### src/rtl/gray_bin_updown_counter.sv
// ---------------------------------------------------------------------------
// GrayBinUpdownCounter : gray_bin_updown_counter
//
// Purpose
//   Binary + Gray pointer counter with up/down count, synchronous load and
//   clear, and a wrap or saturate mode. The Gray value moves by exactly one
//   bit per count step, so it can be synchronised into another clock domain
//   (async FIFO pointers, credit counters).
//
// Parameters
//   N         counter width in bits (>= 2)
//   RST_VAL   binary reset/clear value (< 2**N)
//   SATURATE  0: wrap modulo 2**N, 1: hold at 2**N-1 (up) / 0 (down)
//
// Ports
//   i_clk        clock, all state on posedge
//   i_rst        synchronous active-high reset, overrides everything
//   i_clr        synchronous clear to RST_VAL
//   i_ld         load i_ld_val
//   i_ld_val     binary load value
//   i_inc        count up one
//   i_dec        count down one (i_inc & i_dec together = hold)
//   o_b          registered binary count
//   o_g          registered Gray count
//   o_bNext      combinational value o_b takes at the next edge
//   o_gNext      combinational Gray of o_bNext
//   o_at_max     registered, o_b == 2**N-1
//   o_at_min     registered, o_b == 0
//   o_wrapped    registered 1-cycle pulse after a max->0 or 0->max step
//   o_gray_err   Gray integrity checker pulse (0 unless checker built)
//
// Configuration
//   `define GRAY_BIN_COUNTER_GRAY_CHECK_EN builds the Gray integrity
//   checker; without it o_gray_err is tied low.
// ---------------------------------------------------------------------------
module gray_bin_updown_counter #(
    parameter int N        = 4,
    parameter int RST_VAL  = 0,
    parameter bit SATURATE = 1'b0
) (
    input  logic         i_clk,
    input  logic         i_rst,
    input  logic         i_clr,
    input  logic         i_ld,
    input  logic [N-1:0] i_ld_val,
    input  logic         i_inc,
    input  logic         i_dec,
    output logic [N-1:0] o_b,
    output logic [N-1:0] o_g,
    output logic [N-1:0] o_bNext,
    output logic [N-1:0] o_gNext,
    output logic         o_at_max,
    output logic         o_at_min,
    output logic         o_wrapped,
    output logic         o_gray_err
);

    localparam logic [N-1:0] RST_B  = N'(RST_VAL);
    localparam logic [N-1:0] MAX_B  = {N{1'b1}};
    localparam logic [N-1:0] ZERO_B = '0;
    localparam logic [N-1:0] ONE_B  = N'(1);

    function automatic logic [N-1:0] bin2gray(input logic [N-1:0] x);
        return x ^ (x >> 1);
    endfunction

    logic [N-1:0] r_b;
    logic [N-1:0] r_g;
    logic         r_atMax;
    logic         r_atMin;
    logic         r_wrapped;

    logic [N-1:0] w_bNext;
    logic [N-1:0] w_gNext;
    logic         w_wrapNext;
    logic         w_stepUp;
    logic         w_stepDn;

    // Only a lone inc or a lone dec is a step; both together cancel out.
    assign w_stepUp = i_inc & ~i_dec;
    assign w_stepDn = i_dec & ~i_inc;

    // Next-value logic in priority order rst > clr > ld > step. Exposed
    // directly as o_bNext so downstream logic sees the coming value with
    // zero latency; the registers below simply capture it.
    always_comb begin
        w_bNext    = r_b;
        w_wrapNext = 1'b0;
        if (i_rst || i_clr) begin
            w_bNext = RST_B;
        end else if (i_ld) begin
            w_bNext = i_ld_val;
        end else if (w_stepUp) begin
            if (r_b == MAX_B) begin
                if (!SATURATE) begin
                    w_bNext    = ZERO_B;
                    w_wrapNext = 1'b1;
                end
            end else begin
                w_bNext = r_b + ONE_B;
            end
        end else if (w_stepDn) begin
            if (r_b == ZERO_B) begin
                if (!SATURATE) begin
                    w_bNext    = MAX_B;
                    w_wrapNext = 1'b1;
                end
            end else begin
                w_bNext = r_b - ONE_B;
            end
        end
    end

    assign w_gNext = bin2gray(w_bNext);

    // State registers. g is captured from the Gray of the next value rather
    // than re-encoded from b after the flop, so o_g is a clean register
    // output with no combinational glitching toward a synchroniser.
    always_ff @(posedge i_clk) begin
        if (i_rst) begin
            r_b       <= RST_B;
            r_g       <= bin2gray(RST_B);
            r_atMax   <= (RST_B == MAX_B);
            r_atMin   <= (RST_B == ZERO_B);
            r_wrapped <= 1'b0;
        end else begin
            r_b       <= w_bNext;
            r_g       <= w_gNext;
            r_atMax   <= (w_bNext == MAX_B);
            r_atMin   <= (w_bNext == ZERO_B);
            r_wrapped <= w_wrapNext;
        end
    end

    assign o_b       = r_b;
    assign o_g       = r_g;
    assign o_bNext   = w_bNext;
    assign o_gNext   = w_gNext;
    assign o_at_max  = r_atMax;
    assign o_at_min  = r_atMin;
    assign o_wrapped = r_wrapped;

`ifdef GRAY_BIN_COUNTER_GRAY_CHECK_EN
    logic         r_grayErr;
    logic [N-1:0] w_gDiff;
    logic         w_moved;
    logic         w_oneHot;
    logic         w_hopBad;
    logic         w_encBad;

    // A step that actually changes the count must flip exactly one Gray
    // bit; rst/clr/ld jumps and held (saturated or inc&dec) steps are
    // legitimately excluded. x & (x-1) clears the lowest set bit, so it is
    // zero for a nonzero x only when x has a single bit set.
    assign w_gDiff  = w_gNext ^ r_g;
    assign w_moved  = ~i_rst & ~i_clr & ~i_ld & (w_stepUp | w_stepDn) & (w_bNext != r_b);
    assign w_oneHot = (w_gDiff != ZERO_B) && ((w_gDiff & (w_gDiff - ONE_B)) == ZERO_B);
    assign w_hopBad = w_moved & ~w_oneHot;
    assign w_encBad = (r_g != bin2gray(r_b));

    // Error pulse is registered so it lines up with the cycle after the
    // offending step or with the cycle after a corrupted g is observed.
    always_ff @(posedge i_clk) begin
        if (i_rst) begin
            r_grayErr <= 1'b0;
        end else begin
            r_grayErr <= w_hopBad | w_encBad;
        end
    end

    assign o_gray_err = r_grayErr;
`else
    assign o_gray_err = 1'b0;
`endif

endmodule
### config.mk
export PLATFORM = ihp-sg13g2
export DESIGN_NAME = gray_bin_updown_counter
export DESIGN_NICKNAME = d
export VERILOG_FILES = /design/src/rtl/gray_bin_updown_counter.sv
export SDC_FILE = /design/constraint.sdc
export NUM_CORES = 1
export LEC_CHECK = 0
export BUFFER_PORTS_ARGS = -buffer_cell sg13g2_buf_2
export CORE_AREA = 20 20 83 86
export CTS_CLUSTER_DIAMETER = 40
export DETAILED_ROUTE_END_ITERATION = 6
export DIE_AREA = 0 0 103 106
export MAX_ROUTING_LAYER = Metal4
export PLACE_DENSITY = 0.64
export SLEW_MARGIN = 20
export SYNTH_ARGS = -nofsm -noshare
export SYNTH_HDL_FRONTEND = slang
export SYNTH_SLANG_ARGS = --single-unit
### constraint.sdc
create_clock -name i_clk -period 2.7 [get_ports i_clk]
set_input_delay 0.81 -clock i_clk [delete_from_list [all_inputs] [get_ports i_clk]]
set_output_delay 0.81 -clock i_clk [all_outputs]
set_load 0.05 [all_outputs]
* Word level (Yosys, flattened, before mapping)
Cells that the tools add are included.
Word-level totals: bits in writable memories 0, memories kept 0, bits in read-only memories 0, input bits 10, register bits 11, latch bits 0, output and inout port bits 20, logic and storage cells 28
Cells by class: shifts and indexed selects 0, equality and inequality tests 2, multiply operators 0, mux-type cells 10, div/mod/pow operators 0, add/subtract/negate cells 2, bitwise gates (word level) 5, reductions and logical operators 4, order comparisons 0
Operator list (number):
- two-way mux 4 bit | 6
- == test 4 bit, second input constant | 2
- logical NOT 4 bit | 2
- adder 4 x 1 -> 4 bit, second input constant | 1
- two-way mux 1 bit | 4
- subtractor 4 x 1 -> 4 bit, second input constant | 1
- XOR 4 x 3 -> 4 bit | 1
- OR reduction 3 bit | 1
- bitwise AND 1 bit | 2
- NOT 1 bit | 2
- logical OR 1 bit | 1

* Depth between registers and ports, before layout
depth after elaboration 7, gate-level depth with buffers 7

* Worst setup path before layout
No wires, ideal clock.
path kind input to output, start point in i_inc, end point out o_gNext[0], buffers on the path 0, data arrival time 2129 ps, setup slack -239 ps, cell stages on the path 5, cells stage by stage nor2_1 > mux2_1 > mux2_1 > nor3_2 > xor2_1
On the way: longest elaborated chain between the ends 7
RTL lines:
- start: declaration | line 46 | input logic i_inc,
- NOT 1 bit | line 81 | assign w_stepDn = i_dec & ~i_inc;
- bitwise AND 1 bit | line 81
- two-way mux 4 bit | line 102 | end else if (w_stepDn) begin
- two-way mux 4 bit (*) | line 93 | end else if (w_stepUp) begin
- two-way mux 4 bit (*) | line 91 | end else if (i_ld) begin
- two-way mux 4 bit (*) | line 89 | if (i_rst || i_clr) begin
- net o_bNext[1] | line 50 | output logic [N-1:0] o_bNext,
- XOR 4 x 3 -> 4 bit (*) | line 64 | return x ^ (x >> 1);
- end: declaration | line 51 | output logic [N-1:0] o_gNext,
Mark *: on every way through the listed nets, which the timed path passes. The rest lies on a longest branch.

* Final worst setup path
start point in i_inc, end point out o_gNext[1]
On the way: longest elaborated chain between the ends 7
RTL lines (line):
- NOT 1 bit | 81
- bitwise AND 1 bit | 81
- two-way mux 4 bit | 102
- two-way mux 4 bit (*) | 93
- two-way mux 4 bit (*) | 91
- two-way mux 4 bit (*) | 89
- XOR 4 x 3 -> 4 bit (*) | 64
Mark *: on every way between the ends. The rest lies on a longest branch, timed or not.

==> impl_metrics.tcl <==
set metrics [dict create \
    status "finished clean" \
    dr.pass1.iters 4 \
    vias 535 \
    clock.fmax_ghz 0.380 \
    tapCellCount 0 \
    finalSetupViolations 0 \
    clock_path_buffers 2 \
    synthCells 68 \
    synth_comb_area_leader "simple AND/OR/NAND/NOR gates" \
    multiInputGateArea_um2 564 \
    grt_start_max_net_pins 8 \
    ir_drop_uv 1400 \
    hold_viol 0 \
    synth-simple-area-share_pct 25.5 \
    port_buffers 28 \
    pwr-share-clk_pct 15.6 \
    yosysTopAreaCell "dfrbpq_1" \
    hold_buffers 0 \
    dp.cells 106 \
    insertion_delay_ns 0.16 \
    syn_area_um2 1140 \
    crit_fanout 5 \
    die-height_um 106 \
    routed_via_density 4.91 \
    required_ns 1.89 \
    fin_ws_ns 0.0697 \
    p_leak_uw 0.150 \
    rsz0062_at_grt "false" \
    wl_per_cell_um 21.9 \
    period_needed_ns 2.63 \
    tritoncts "built" \
    cts_root_buf "buf_2" \
    post_cts_resized 0 \
    critPathKind "primary input to output port" \
    grt_use_total_pct 4.41 \
    synth_cell_types 28 \
    worstMarginPinSlew_ns 0.211 \
    end_kind "output port" \
    remaining_drc_errors 0 \
    htreeDepth 1 \
    routed_wl_um 2390 \
    synth_compound_area_share_pct 7.00 \
    synth_xor_area_share_pct 10.2 \
    drive_above_1_share_pct 33.9 \
    initial_core_util_pct 30.2 \
    dieWidth_um 103 \
    io_pins 30 \
    utilization_pct 38.8 \
    critPathLaunchType "primary input" \
    avgSynthCellArea_um2 16.8 \
    cts_sinks 10 \
    relSlewSlack_pct 91.6 \
    comb_power_share_pct 23.2 \
    holdCritPathClass "register to register" \
    setup_tns_ns 0 \
    stdcell_count 109 \
    core_area_um2 3770 \
    drv_fanout 0 \
    postCtsSetupBuffers 0 \
    stdcell_area_um2 1470 \
    p_sw_uw 87.2 \
    grt_antenna_before_repair 0 \
    drt_iter0_drc 14 \
    fin_worst_skew_ns 0.00203 \
    power.share.sequential_pct 61.3 \
    dieArea_um2 10900 \
    yosysSeqAreaShare_pct 43.0 \
    numCtsBuffers 3 \
    fillers 250 \
    ys_seq_elements 10 \
    dp_hpwl_um 2080 \
    dpl_cell_area_um2 1440 \
    preCtsSetupSlack_ns 0.0687 \
    maxSlewViolCount 0 \
    clk_pin_slew_ns 0.06 \
    period_share_pct 97.4 \
    crit_arrival_ns 1.82 \
    layout.nets 121 \
    r2r_setup_slack_ns 1.42 \
    antenna_left 0 \
    regArea_um2 490 \
    drv_cap 0 \
    gp_congestion 0.621 \
    overflow 0 \
    synth_area_leaders "dfrbpq_1 43%, xor2_1 7.6%, mux2_1 4.8%, a21oi_1 4.0%, nor2b_1 4.0%" \
    grt_pass1_vias 592 \
    synth_top_area_share_pct 43.0 \
    cell_internal_pwr_uw 259 \
    rows 16 \
    sw_frac_of_total_pct 25.2 \
    antenna_cells 0 \
    power_density_nw_per_um2 236 \
    layout_common_cells "31 x buf_2, 10 x dfrbpq_1, 10 x tiehi" \
    area_growth_pct 28.7 \
    muxShareOfSynthArea_pct 6.53 \
    yosysWarnings 1 \
    final_common_cell "buf_2" \
    grt_first_pass_wirelength_um 3700 \
]
synth_stat cells (all sizes together):
cell    instances
mux2            4
nor2            4
or2             2
tielo           1
nand2b          2
xnor2           2
and2            1
nand4           1
buf             6
o21ai           1
nor3            4
tiehi           1
and4            1
xor2            6
dfrbpq         10
nand3b          3
nand2           4
or3             1
nand3           2
nor2b           5
a21oi           6
a22oi           1
cell type report:
type	instances	area share, %
Multi-Input combinational cell	50	38.5
Sequential cell	10	33.4
Timing Repair Buffer	35	20.8
Tie cell	11	5.45
Clock buffer	3	1.86
worst max-delay path, cell delays in order:
cell    delay, ns
buf_2        0.07
and2_2       0.11
mux2_1       0.11
mux2_1       0.18
nor3_2       0.21
xor2_1       0.16
buf_2        0.16
worst paths after layout:
| path | start | endpoint | depth (start not counted) |
|---|---|---|---|
| max | i_inc | o_gNext[1] | 7 |
| min | o_b[3]$_SDFF_PP0_ | o_wrapped$_SDFF_PP0_ | 2 |
| min reg2reg | o_b[3]$_SDFF_PP0_ | o_wrapped$_SDFF_PP0_ | 2 |
| max reg2reg | o_b[0]$_SDFF_PP0_ | o_at_max$_SDFF_PP0_ | 6 |
sequential cells by signal, indices dropped and copies added (netlist names):
signal     cells
o_at_max       1
o_wrapped      1
o_g            3
o_b            4
o_at_min       1
cells by family after synthesis:
logic type	after synthesis
other cells	2
simple gates	30
compound gates	8
flops	10
buf+inv	6
mux	4
xor+xnor	8
through the flow:
step	hold slack (ns)	total power [µW]
2_1_floorplan	0.498	274
3_3_place_gp	0.371	295
3_5_place_dp	0.374	296
4_1_cts	0.396	351
5_1_grt	0.430	360
6_report	0.390	346
routing by layer:
metal,wire [µm],global-route usage (%),vias up
Metal1,-,-,306
Metal2,1420,9.10,221
Metal3,917,4.21,8
Metal4,47,0,0
Metal5,0,-,-
power by group through the flow:
stage	clock network (µW)	registers, µW	logic [µW]
2_1_floorplan	0	230	44.7
3_3_place_gp	0	215	80.1
3_5_place_dp	0	215	80.7
4_1_cts	58.0	212	81.0
5_1_grt	61.9	212	85.7
6_report	53.9	212	80.1
(Power assumes the default switching activity.)
